<file path="src/rtl/fixed_subframe_sequencer_pkg.sv">
// Shared types and constants for the FLAC FIXED-subframe sequencer.
package fixed_dec_pkg;

  localparam int DATA_W_DEF      = 16;
  localparam int BLOCK_W_DEF     = 16;
  localparam int MAX_FIXED_ORDER = 4;

  typedef enum logic [1:0] {
    IDLE  = 2'd0,
    CLEAR = 2'd1,
    RUN   = 2'd2,
    FLUSH = 2'd3
  } seq_state_t;

endpackage

</file>
<file path="src/rtl/fixed_subframe_sequencer_if.sv">
// Sample stream bundle: upstream warmup/residual input and downstream
// reconstructed-sample output, each with valid/ready flow control.
interface fixed_subframe_sequencer_if
  import fixed_dec_pkg::*;
#(
  parameter int DATA_W = DATA_W_DEF
) ();
  logic signed [DATA_W-1:0] iSample;
  logic                     iValid;
  logic                     oReady;
  logic signed [DATA_W-1:0] oData;
  logic                     oValid;
  logic                     iReady;

  // Producer of samples / consumer of reconstructed data
  modport master (output iSample, output iValid, input oReady,
                  input oData, input oValid, output iReady);
  // The sequencer side
  modport slave  (input iSample, input iValid, output oReady,
                  output oData, output oValid, input iReady);
endinterface

</file>
<file path="src/rtl/fixed_subframe_sequencer_out_stage.sv">
// Output holding stage: tracks whether the predictor's registered result
// is still waiting for downstream, and tells the sequencer when a new
// sample may be pushed through the predictor without overwriting it.
module fixed_out_stage (
  input  logic clk_i,
  input  logic rst_ni,
  input  logic load_i,    // a sample entered the predictor this cycle
  input  logic clr_i,     // drop any pending result
  input  logic ready_i,   // downstream accepts this cycle
  output logic valid_o,
  output logic room_o     // predictor may be advanced this cycle
);
  logic valid_q;

  // Valid flag: clear wins, then load, then downstream drain
  always_ff @(posedge clk_i or negedge rst_ni) begin
    if (!rst_ni) begin
      valid_q <= 1'b0;
    end else if (clr_i) begin
      valid_q <= 1'b0;
    end else if (load_i) begin
      valid_q <= 1'b1;
    end else if (ready_i) begin
      valid_q <= 1'b0;
    end
  end

  assign valid_o = valid_q;
  assign room_o  = !valid_q || ready_i;
endmodule

</file>
<file path="src/rtl/fixed_subframe_sequencer.sv">
// FLAC FIXED-subframe sequencer: latches order/size on start, clears the
// external predictor, feeds it block-size samples under flow control and
// forwards its registered results downstream.
// Optional macro SUBFRAME_ABORT_EN adds iAbort to cancel a running subframe.
module fixed_subframe_sequencer
  import fixed_dec_pkg::*;
#(
  parameter int DATA_W  = DATA_W_DEF,
  parameter int BLOCK_W = BLOCK_W_DEF
) (
  input  logic                     iClock,
  input  logic                     iReset_n,
  input  logic                     iStart,
  input  logic [3:0]               iOrder,
  input  logic [BLOCK_W-1:0]       iBlockSize,
`ifdef SUBFRAME_ABORT_EN
  input  logic                     iAbort,
`endif
  fixed_subframe_sequencer_if.slave bus,
  output logic                     oPredReset,
  output logic                     oPredEnable,
  output logic [3:0]               oPredOrder,
  output logic signed [DATA_W-1:0] oPredSample,
  input  logic signed [DATA_W-1:0] iPredData,
  output logic                     oWarmup,
  output logic                     oBusy,
  output logic                     oDone,
  output logic                     oError
);
  seq_state_t         state_q;
  logic [BLOCK_W-1:0] count_q;
  logic [BLOCK_W-1:0] count_d;
  logic [BLOCK_W-1:0] size_q;
  logic [3:0]         order_q;
  logic               done_q;
  logic               error_q;
  logic               abort;
  logic               accept;
  logic               room;

`ifdef SUBFRAME_ABORT_EN
  assign abort = iAbort && (state_q != IDLE);
`else
  assign abort = 1'b0;
`endif

  assign bus.oReady = (state_q == RUN) && room && (count_q < size_q) && !abort;
  assign accept     = bus.iValid && bus.oReady;
  assign count_d    = count_q + 1'b1;

  fixed_out_stage u_out (
    .clk_i   (iClock),
    .rst_ni  (iReset_n),
    .load_i  (accept),
    .clr_i   (abort),
    .ready_i (bus.iReady),
    .valid_o (bus.oValid),
    .room_o  (room)
  );

  // Control FSM with registered counters and status pulses
  always_ff @(posedge iClock or negedge iReset_n) begin
    if (!iReset_n) begin
      state_q <= IDLE;
      count_q <= '0;
      size_q  <= '0;
      order_q <= '0;
      done_q  <= 1'b0;
      error_q <= 1'b0;
    end else begin
      done_q  <= 1'b0;
      error_q <= 1'b0;
      if (abort) begin
        state_q <= IDLE;
      end else begin
        case (state_q)
          IDLE: begin
            if (iStart) begin
              if ((iOrder > 4'(MAX_FIXED_ORDER)) || (iBlockSize == '0)) begin
                error_q <= 1'b1;
              end else begin
                order_q <= iOrder;
                size_q  <= iBlockSize;
                count_q <= '0;
                state_q <= CLEAR;
              end
            end
          end
          CLEAR: state_q <= RUN;
          RUN: begin
            if (accept) begin
              count_q <= count_d;
              if (count_d == size_q) state_q <= FLUSH;
            end
          end
          FLUSH: begin
            if (bus.oValid && bus.iReady) begin
              done_q  <= 1'b1;
              state_q <= IDLE;
            end
          end
          default: state_q <= IDLE;
        endcase
      end
    end
  end

  // Predictor reset is held through our own reset so it never sees stale history
  assign oPredReset  = !iReset_n || (state_q == CLEAR) || abort;
  assign oPredEnable = accept;
  assign oPredOrder  = order_q;
  assign oPredSample = bus.iSample;
  assign bus.oData   = iPredData;
  assign oWarmup     = (state_q == RUN) && ({{(BLOCK_W-4){1'b0}}, order_q} > count_q);
  assign oBusy       = (state_q != IDLE);
  assign oDone       = done_q;
  assign oError      = error_q;
endmodule

</file>
<file path="src/flat_wrapper.sv">
// flat-port wrapper written by rule: the top's interface ports become plain ports
module fixed_subframe_sequencer_flat import fixed_dec_pkg::*;
#(
  parameter int DATA_W  = DATA_W_DEF,
  parameter int BLOCK_W = BLOCK_W_DEF
)
  (iClock, iReset_n, iStart, iOrder, iBlockSize, oPredReset, oPredEnable, oPredOrder, oPredSample, iPredData, oWarmup, oBusy, oDone, oError, bus_iSample, bus_iValid, bus_oReady, bus_oData, bus_oValid, bus_iReady);
  fixed_subframe_sequencer_if #(.DATA_W(DATA_W)) bus_i ();
  input  logic iClock;
  input  logic iReset_n;
  input  logic iStart;
  input  logic [3:0] iOrder;
  input  logic [BLOCK_W-1:0] iBlockSize;
  output logic oPredReset;
  output logic oPredEnable;
  output logic [3:0] oPredOrder;
  output logic signed [DATA_W-1:0] oPredSample;
  input  logic signed [DATA_W-1:0] iPredData;
  output logic oWarmup;
  output logic oBusy;
  output logic oDone;
  output logic oError;
  input wire logic [$bits(bus_i.iSample)-1:0] bus_iSample;
  input wire logic [$bits(bus_i.iValid)-1:0] bus_iValid;
  output wire logic [$bits(bus_i.oReady)-1:0] bus_oReady;
  output wire logic [$bits(bus_i.oData)-1:0] bus_oData;
  output wire logic [$bits(bus_i.oValid)-1:0] bus_oValid;
  input wire logic [$bits(bus_i.iReady)-1:0] bus_iReady;
  assign bus_i.iSample = bus_iSample;
  assign bus_i.iValid = bus_iValid;
  assign bus_oReady = bus_i.oReady;
  assign bus_oData = bus_i.oData;
  assign bus_oValid = bus_i.oValid;
  assign bus_i.iReady = bus_iReady;
  fixed_subframe_sequencer #(.DATA_W(DATA_W), .BLOCK_W(BLOCK_W)) u_core (.iClock(iClock), .iReset_n(iReset_n), .iStart(iStart), .iOrder(iOrder), .iBlockSize(iBlockSize), .bus(bus_i), .oPredReset(oPredReset), .oPredEnable(oPredEnable), .oPredOrder(oPredOrder), .oPredSample(oPredSample), .iPredData(iPredData), .oWarmup(oWarmup), .oBusy(oBusy), .oDone(oDone), .oError(oError));
endmodule
</file>
<file path="config.mk">
export PLATFORM = ihp-sg13g2
export DESIGN_NAME = fixed_subframe_sequencer_flat
export DESIGN_NICKNAME = d
export VERILOG_FILES = /design/src/rtl/fixed_subframe_sequencer_pkg.sv /design/src/rtl/fixed_subframe_sequencer_if.sv /design/src/rtl/fixed_subframe_sequencer_out_stage.sv /design/src/rtl/fixed_subframe_sequencer.sv /design/src/flat_wrapper.sv
export SDC_FILE = /design/constraint.sdc
export NUM_CORES = 1
export LEC_CHECK = 0
export BUFFER_PORTS_ARGS = -buffer_cell sg13g2_buf_4
export CAP_MARGIN = 20
export CORE_MARGIN = 24
export CORE_UTILIZATION = 45
export DETAILED_ROUTE_END_ITERATION = 8
export GPL_TIMING_DRIVEN = 1
export PLACE_DENSITY_LB_ADDON = 0.12
export SLEW_MARGIN = 20
export SYNTH_ARGS = -nofsm -noshare
export SYNTH_HDL_FRONTEND = slang
export SYNTH_SLANG_ARGS = --single-unit
</file>
<file path="constraint.sdc">
create_clock -name iClock -period 1.5 [get_ports iClock]
set_input_delay 0.3 -clock iClock [delete_from_list [all_inputs] [get_ports iClock]]
set_output_delay 0.3 -clock iClock [all_outputs]
set_load 0.01 [all_outputs]
</file>
=== Yosys cells after proc, flatten, opt, wreduce, memory -nomap -nowiden ===
Index checks and enable logic that the tools add are counted.

* Output and inout bits: 44
* Bits of input ports: 57
* Flip-flop bits (word level): 41

* $add $sub $neg: 1
* Reductions and logical operators: 18
* Muxes and demuxes: 17
* Equal/unequal tests: 9
* $lt $le $gt $ge: 3
* Bitwise logic cells: 1

{| class="wikitable"
|+ Operator list
! kind !! count
|-
| 2-to-1 mux 16 bit || 3
|-
| one-hot mux 16 bit (2 select lines) || 1
|-
| adder 16 x 1 -> 16 bit, second input constant || 1
|-
| equality test 16 bit || 1
|-
| > comparator 4 x 16 -> 1 bit || 1
|-
| zero test 16 bit || 1
|-
| < comparator 16 bit || 1
|-
| 2-to-1 mux 2 bit || 5
|-
| inequality test 2 bit, second input constant || 4
|-
| one-hot mux 2 bit (4 select lines) || 1
|-
| 2-to-1 mux 1 bit || 7
|-
| nonzero test 2 bit || 3
|-
| logical AND 1 bit || 5
|-
| AND reduction 5 bit || 1
|-
| equality test 2 bit, second input constant || 2
|-
| > comparator 4 x 3 -> 1 bit, second input constant || 1
|-
| AND reduction 4 bit || 1
|-
| logical OR 1 bit || 3
|-
| AND reduction 3 bit || 1
|-
| equality test 2 x 1 -> 1 bit, second input constant || 1
|-
| zero test 1 bit || 2
|-
| zero test 2 bit || 1
|-
| inequality test 2 x 1 -> 1 bit, second input constant || 1
|-
| NOT 1 bit || 1
|}

=== Longest topological paths before layout ===
Gate-level depths: netlist of the first run.

* Depth in word-level cells: 7
* Gate-level depth with buffers: 9

=== Hierarchy ===
A second synthesis of the first run with hierarchy kept.

* Cells, all modules: 343
* Area, all modules: 5178.0 um^2

{| class="wikitable"
|+ By module, submodules not included
! module !! cells each !! instances !! area each (um^2)
|-
| fixed_subframe_sequencer || 339 || 1 || 5094.6
|-
| fixed_out_stage || 4 || 1 || 83.5
|}

=== Worst setup path before layout of the first run ===
No wires, ideal clock.

* Path kind: register -> output
* Start point: register u_core.size_q[9]
* End point: output bus_oReady
* Arrival: 1.090 ns
* Cell stages (with the launch flop): 8
* Data required time: 1.200 ns
* Path slack: 0.110 ns
* Cells stage by stage: dfrbpq_1 > nor2b_1 > o21ai_1 > a221oi_1 > nor3_2 > or4_1 > buf_4 > a21oi_1

* Cells in the longest elaborated chain, start to end: 2

{| class="wikitable"
|+ RTL lines
! element !! line !! source
|-
| start, declared || fixed_subframe_sequencer.sv:33 || <nowiki>logic [BLOCK_W-1:0] size_q;</nowiki>
|-
| start signal, assigned || fixed_subframe_sequencer.sv:83 || <nowiki>size_q <= iBlockSize;</nowiki>
|-
| < comparator 16 bit || fixed_subframe_sequencer.sv:47 || <nowiki>assign bus.oReady = (state_q == RUN) && room && (count_q < size_q) && !abort;</nowiki>
|-
| logical AND 1 bit || fixed_subframe_sequencer.sv:47 ||
|-
| end, declared || flat_wrapper.sv:25 || <nowiki>output wire logic [$bits(bus_i.oReady)-1:0] bus_oReady;</nowiki>
|}

Every way passes these cells.

=== Final worst setup path of the first run ===
Same ends and word-level chain as after synthesis.

==> results by group, run 1 <==
Final layout
  – Commonest non-fill, non-tap cell in the layout: buf_1
  – Final std cells w/o fill: 475
  – Sequential cell area: 2030 um^2
  – N_diodes: 0
  – Share of layout cells above drive strength 1: 0.255
  – Layout Nets: 527
  – Most frequent cells in the layout: buf_1 (87), buf_4 (48), inv_1 (29), dfrbpq_1 (29), mux2_1 (28)
  – Synth-to-Final Area Change: 26.4%
  – Multi-input gate area: 2780 um^2
  – Filler cells: 666

Power
  – Max IR drop VDD: 3.13 mV
  – Pwr per Cell Area: 298 nW/um^2
  – Static Leak: 0.330 uW
  – Final Power: 1990 uW

Die
  – Chip height: 156 um
  – Well Taps: 0
  – I/O pin count: slightly above 100
  – DIE AREA: 24400 um^2
  – Area of the core: 11400 um^2
  – Die Wd: 156 um
  – Initial Util: 0.462
  – Rows: 28

Routing
  – Drt via density: 5.95
  – Total iterations of the first detailed-routing run: 4
  – Post-route ant nets: 0
  – Initial drt markers: 201
  – Per-cell routed wire length: 25.1 um
  – Final WL: between 10 and 15 mm
  – Via count: 2826
  – Post-route DRC: 0

Place
  – Post-DP HPWL: about 9.4 mm
  – Worst slack, placed: -0.142 ns
  – GPL Wtd Cong: 0.497
  – DP Cell Count: 444
  – Port Buffers: 36

Job
  – Maximum Capacitance Violations: 0

Status
  – Violated checks: setup timing
  – Status: finished with violations

Clock network
  – Total CTS buffers: 9
  – Worst-skew pair later-pin latency: 0.23 ns
  – CTS root buffer: buf_4
  – Clock transition at path regs: ~0.050 ns
  – H-tree depth: 3
  – Num Clock Sinks: between 40 and 50
  – CTS tree: built
  – Clk buf depth: 2

Worst setup path
  – Max stage delay on crit path: 0.25 ns
  – Cell mode on critical path: buf_8
  – Worst setup SP type: flip-flop
  – Critical Path Sink Type: primary output
  – Crit-path cells: nor2b_2 -> o21ai_1 -> a221oi_1 -> nor3_2 -> or4_1 -> buf_8 -> a21oi_2 -> buf_8
  – Critical Path AT: 1.43 ns
  – WS Path Type: flip-flop to primary output
  – Worst Path Required: between 1 and 1.5 ns
  – Critical Path Fanout Max: 4
  – Worst path slowest cell: or4_1

Timing
  – Worst setup margin: -0.226 ns
  – Fmax achieved: between 0.5 and 0.6 GHz
  – RSZ-0062 raised after global routing: yes
  – Final setup viols: 12
  – Hold_ws: 0.227 ns
  – Least-Margin Pin Slew: 0.273 ns
  – Worst Skew: 0.00733 ns
  – Final Critical Period: 1.73 ns
  – Max-fanout violation count: 0
  – Max Slew Vio Count: 0
  – Rel. slew slack: 0.891
  – Final hold viol count: 0
  – Period utilisation layout: 1.15

Logic synthesis
  – Synth Register Bits: 41
  – Mapped Cells: 353
  – Ys flop type: dfrbpq_1
  – Mapped Nets: 410
  – Mapped Area: 5280 um^2
  – Synthesis Warnings: 1
  – Seq/Total Area, Yosys: 0.380
  – Avg Cell Area, Syn: about 15 um^2
  – Synth cell types: 30

GRT
  – Total grt overflow: 0
  – Tot GR Track Use: 0.0663
  – Initial antenna violation count: 0
  – Largest net degree at the start of global routing: 9
  – Vias in the first global route: between 2k and 3k
  – First-pass GRT wire length: 18.1 mm

Hold path
  – Hold WC Path Type: primary input to flip-flop
-- layout make-up --
| cell class | count | share of cell area |
|---|---|---|
| clock inverter | 7 | 0.00570 |
| inverter | 23 | 0.0190 |
| sequential | 41 | 0.304 |
| clock buffer | 9 | 0.0196 |
| timing repair buffer | 155 | 0.236 |
| multi-input combinational | 240 | 0.416 |
-- final timing paths --
check / startpoint / end / slack, ns / depth (start not counted)
hold / removal: iBlockSize[5] / u_core.size_q[5] / 0.23 / 3
hold reg to reg: u_core.state_q[1] / u_core.oDone / 0.31 / 2
min in group asynchronous: iReset_n / u_core.oPredOrder[3] / 0.27 / 1
setup reg to reg: u_core.size_q[9] / u_core.count_q[14] / -0.12 / 10
setup / recovery: u_core.size_q[9] / bus_oReady / -0.23 / 8
max in group asynchronous: iReset_n / u_core.size_q[15] / 0.77 / 3
-- cells in the mapped netlist, drive strengths merged, types with 5 or more instances --
cell type	number	share of area
xor2	5	0.014
nor2	21	0.029
a221oi	6	0.016
nand2	19	0.026
mux2	28	0.096
nor3	17	0.040
nand3	10	0.017
nor2b	17	0.029
nor4	12	0.029
nand2b	16	0.027
a22oi	8	0.016
and3	7	0.017
a21oi	11	0.019
buf	49	0.091
o21ai	23	0.039
inv	23	0.024
and2	10	0.017
nand4	12	0.025
dfrbpq	41	0.38
xnor2	8	0.022
-- critical path, delay by kind of cell, from the launching register on --
| kind | cells | cell delay (ns) |
|---|---|---|
| buf+inv | 2 | 0.19 |
| flops | 1 | 0.20 |
| compound gates | 3 | 0.35 |
| simple gates | 3 | 0.45 |
-- kinds of logic (layout without fill, tap and decap cells) --
logic type | count (synthesis) | in the layout | synth area share
compound gates | 50 | 50 | 0.0961
xor+xnor | 13 | 13 | 0.0357
buf+inv | 72 | 194 | 0.114
flops | 41 | 41 | 0.380
mux | 28 | 28 | 0.0962
simple gates | 149 | 149 | 0.277
-- registers in the layout, indices dropped and copies added (netlist names) --
| name | flops |
|---|---|
| u_core.count_q | 16 |
| u_core.size_q | 16 |
| u_core.oPredOrder | 4 |
| u_core.state_q | 2 |
| u_core.u_out.valid_o | 1 |
| u_core.oDone | 1 |
| u_core.oError | 1 |
-- stage by stage --
step | utilization | instance area (um^2) | TNS [ns]
after floorplan | - | 5280 | 0
after global placement | 0.540 | 6170 | -2.92
after detailed placement | 0.540 | 6170 | -2.77
after CTS | 0.566 | 6470 | -0.786
after global routing | 0.584 | 6680 | -2.47
final | 0.584 | 6680 | -1.10
-- what timing repair did --
| item | 4_1_cts | 5_1_grt |
|---|---|---|
| endpoints found under the setup margin | 6 | 20 |
| resized for setup | 18 | 32 |
| setup buffers | 6 | 11 |
| pin swaps | 11 | 27 |
| hold buffers | 0 | 0 |
-- metal layers --
metal	wire (um)	vias to the layer above	global-route usage
Metal5	25	-	0
Metal4	442	3	0.000945
Metal3	4920	70	0.0983
Metal2	6520	1279	0.175
Metal1	-	1474	-
-- power breakdown --
group	internal (uW)	total (uW)	switching, uW
Combinational	42.7	80.8	38.0
Clock	235	508	273
Sequential	1400	1400	0
Total	1680	1990	311
(Power assumes the default switching activity.)
==> inputs of run 2 (changes only) <==
==> constraint.sdc (replaced) <==
create_clock -name iClock -period 1.7 [get_ports iClock]
set_input_delay 0.34 -clock iClock [delete_from_list [all_inputs] [get_ports iClock]]
set_output_delay 0.34 -clock iClock [all_outputs]
set_load 0.01 [all_outputs]
==> run 2 against run 1 <==
Net effect: worst hold slack improved by 0.039 ns; global-route usage decreased by 0.25 points; highest routed layer is now Metal4; the run still ends with setup timing unresolved; critical path depth decreased by 1; sequential cell count unchanged; register-to-register slack improved by 0.19 ns; via count decreased by 7.4%; clock-buffer cell count unchanged; first-iteration DRC count decreased by 32%; sequential power decreased by 11%; critical endpoint unchanged; critical path type unchanged; total power decreased by 12%.
==> results by group, run 2 (synthesis results as in run 1) <==
Status
  – Status: finished with violations
  – Violated checks: setup timing

Timing
  – Fmax achieved: 0.581 GHz
  – Max Slew Vio Count: 0
  – Fin Setup TNS: -0.0204 ns
  – Max-fanout violation count: 0
  – Final hold viol count: 0
  – Final setup viols: 1
  – Hold_ws: 0.266 ns
  – Worst setup margin: -0.0204 ns
  – Least-Margin Pin Slew: 0.311 ns
  – Final Critical Period: 1.72 ns
  – RSZ-0062 raised after global routing: yes
  – Worst Skew: 0.0101 ns
  – Period utilisation layout: 1.01
  – Rel. slew slack: 0.876

Routing
  – Total iterations of the first detailed-routing run: 4
  – Via count: approximately 2.6k
  – Per-cell routed wire length: 26.5 um
  – Post-route DRC: 0
  – Drt via density: around 6.2
  – Initial drt markers: 136
  – Post-route ant nets: 0
  – Final WL: 11.2 mm

Final layout
  – Sequential cell area: approximately 2000 um^2
  – Final core occ: 0.531
  – N_diodes: 0
  – Share of layout cells above drive strength 1: 0.187
  – Commonest non-fill, non-tap cell in the layout: buf_1
  – Layout Nets: 475
  – Most frequent cells in the layout: buf_1 (58), buf_4 (44), dfrbpq_1 (38), inv_1 (30), mux2_1 (28)
  – Synth-to-Final Area Change: 15.0%
  – Multi-input gate area: 2730 um^2
  – Filler cells: 699

Power
  – Static Leak: between 0.3 and 0.4 uW
  – Switching pwr: 276 uW
  – Net Sw Frac: 0.157
  – Seq pwr share: 0.705
  – Clock share of power: 0.257
  – Pwr per Cell Area: around 290 nW/um^2
  – Logic pwr share: 0.038
  – Pint: 1480 uW
  – Max IR drop VDD: roughly 3.5 mV

Worst setup path
  – Crit-path cells: nor2b_2 -> o21ai_1 -> a221oi_1 -> nor3_2 -> or4_1 -> a21oi_2 -> buf_8
  – Worst setup SP type: flip-flop
  – CP delay by family, top: simple AND/OR/NAND/NOR gates
  – Crit Reg-Reg Endpoint: u_core.count_q[11]
  – Worst path bufs/invs: 1
  – WS Path Type: flip-flop to primary output
  – Reg2reg setup slack: approximately 0.070 ns
  – Critical Path Fanout Max: 4
  – Max stage delay on crit path: 0.27 ns
  – Worst Path Required: 1.36 ns
  – Critical Path AT: 1.38 ns
  – Reg-to-Reg Start: u_core.size_q[9]
  – Critical Path Sink Type: primary output
  – Worst R2R Path Depth: 9
  – Worst path slowest cell: or4_1

Hold path
  – Hold WC Path Type: primary input to flip-flop
  – Hold endpoint: u_core.size_q[4]
  – Hold Crit Start: iBlockSize[4]
  – Hold Path Cell Cnt: 3

Clock network
  – CTS tree: built
  – Worst-skew pair later-pin latency: approximately 0.24 ns
  – CTS root buffer: buf_4
  – CTS Hold Bufs: 0
  – Total CTS buffers: 9
  – Clock transition at path regs: ~0.040 ns
  – Clk buf depth: 2
  – H-tree depth: 3
  – Num Clock Sinks: 41

Place
  – GPL Wtd Cong: 0.498
  – Port Buffers: 36
  – Worst slack, placed: -0.136 ns
  – Post-DP HPWL: about 9 mm

Die
  – Chip height: 156 um
  – DIE AREA: 24400 um^2
  – Rows: 28
  – Die Wd: 156 um
  – I/O pin count: 101
  – Well Taps: 0
  – Initial Util: 0.462
  – Area of the core: ~11000 um^2

GRT
  – Vias in the first global route: 2700
  – First-pass GRT wire length: 17.3 mm
  – Total grt overflow: 0
  – Tot GR Track Use: 0.0638
  – Initial antenna violation count: 0
  – Largest net degree at the start of global routing: 9

Job
  – Maximum Capacitance Violations: 0
run 2: worst max path at each step:
stage	cells after the start	endpoint	slack, ns	startpoint
after floorplan	7	bus_oReady	0.27	u_core.size_q[9]
after global placement	8	u_core.count_q[11]	-0.11	iBlockSize[9]
after detailed placement	8	u_core.count_q[11]	-0.14	iBlockSize[9]
after CTS	7	bus_oReady	-0.03	u_core.size_q[9]
after global routing	7	bus_oReady	-0.14	u_core.size_q[9]
final	7	bus_oReady	-0.02	u_core.size_q[9]
run 2: tightest hold or removal path: stages:
cell and delay, ns:
buf_4 0.06, nand2_1 0.03, o21ai_1 0.04
run 2: through the flow:
| step | cells | area [um^2] | power (uW) |
|---|---|---|---|
| 3_5_place_dp | 395 | 5740 | 1320 |
| 5_1_grt | 423 | 6070 | 1800 |
| 2_1_floorplan | 353 | 5280 | 1290 |
| 6_report | 423 | 6070 | 1760 |
| 4_1_cts | 420 | 6000 | 1770 |
| 3_3_place_gp | 395 | 5740 | 1320 |
run 2: final cells by class:
class / instances / share of cell area
clock buffer: 9 / 0.0215
timing repair buffer: 103 / 0.170
inverter: 23 / 0.0206
clock inverter: 7 / 0.00627
multi-input combinational: 240 / 0.450
sequential: 41 / 0.332
run 2: what timing repair did:
action | in CTS | in global routing
resized for setup | 5 | 11
setup endpoints to repair | 2 | 16
setup buffers | 9 | 4
pin swaps | 9 | 9
run 2: per-layer routing:
metal   routed length, um  track usage  vias to the layer above
Metal4                202     0.000945                        0
Metal3               4720       0.0963                       56
Metal5                  0            0                        -
Metal2               6270        0.166                     1190
Metal1                  -            -                     1371
run 2: power by group through the flow:
stage,registers (uW),clock network (uW),logic [uW]
after floorplan,1250,0,38.9
after global placement,1250,0,66.6
after detailed placement,1250,0,67.3
after CTS,1240,463,68.3
after global routing,1240,494,74.1
final,1240,452,67.5
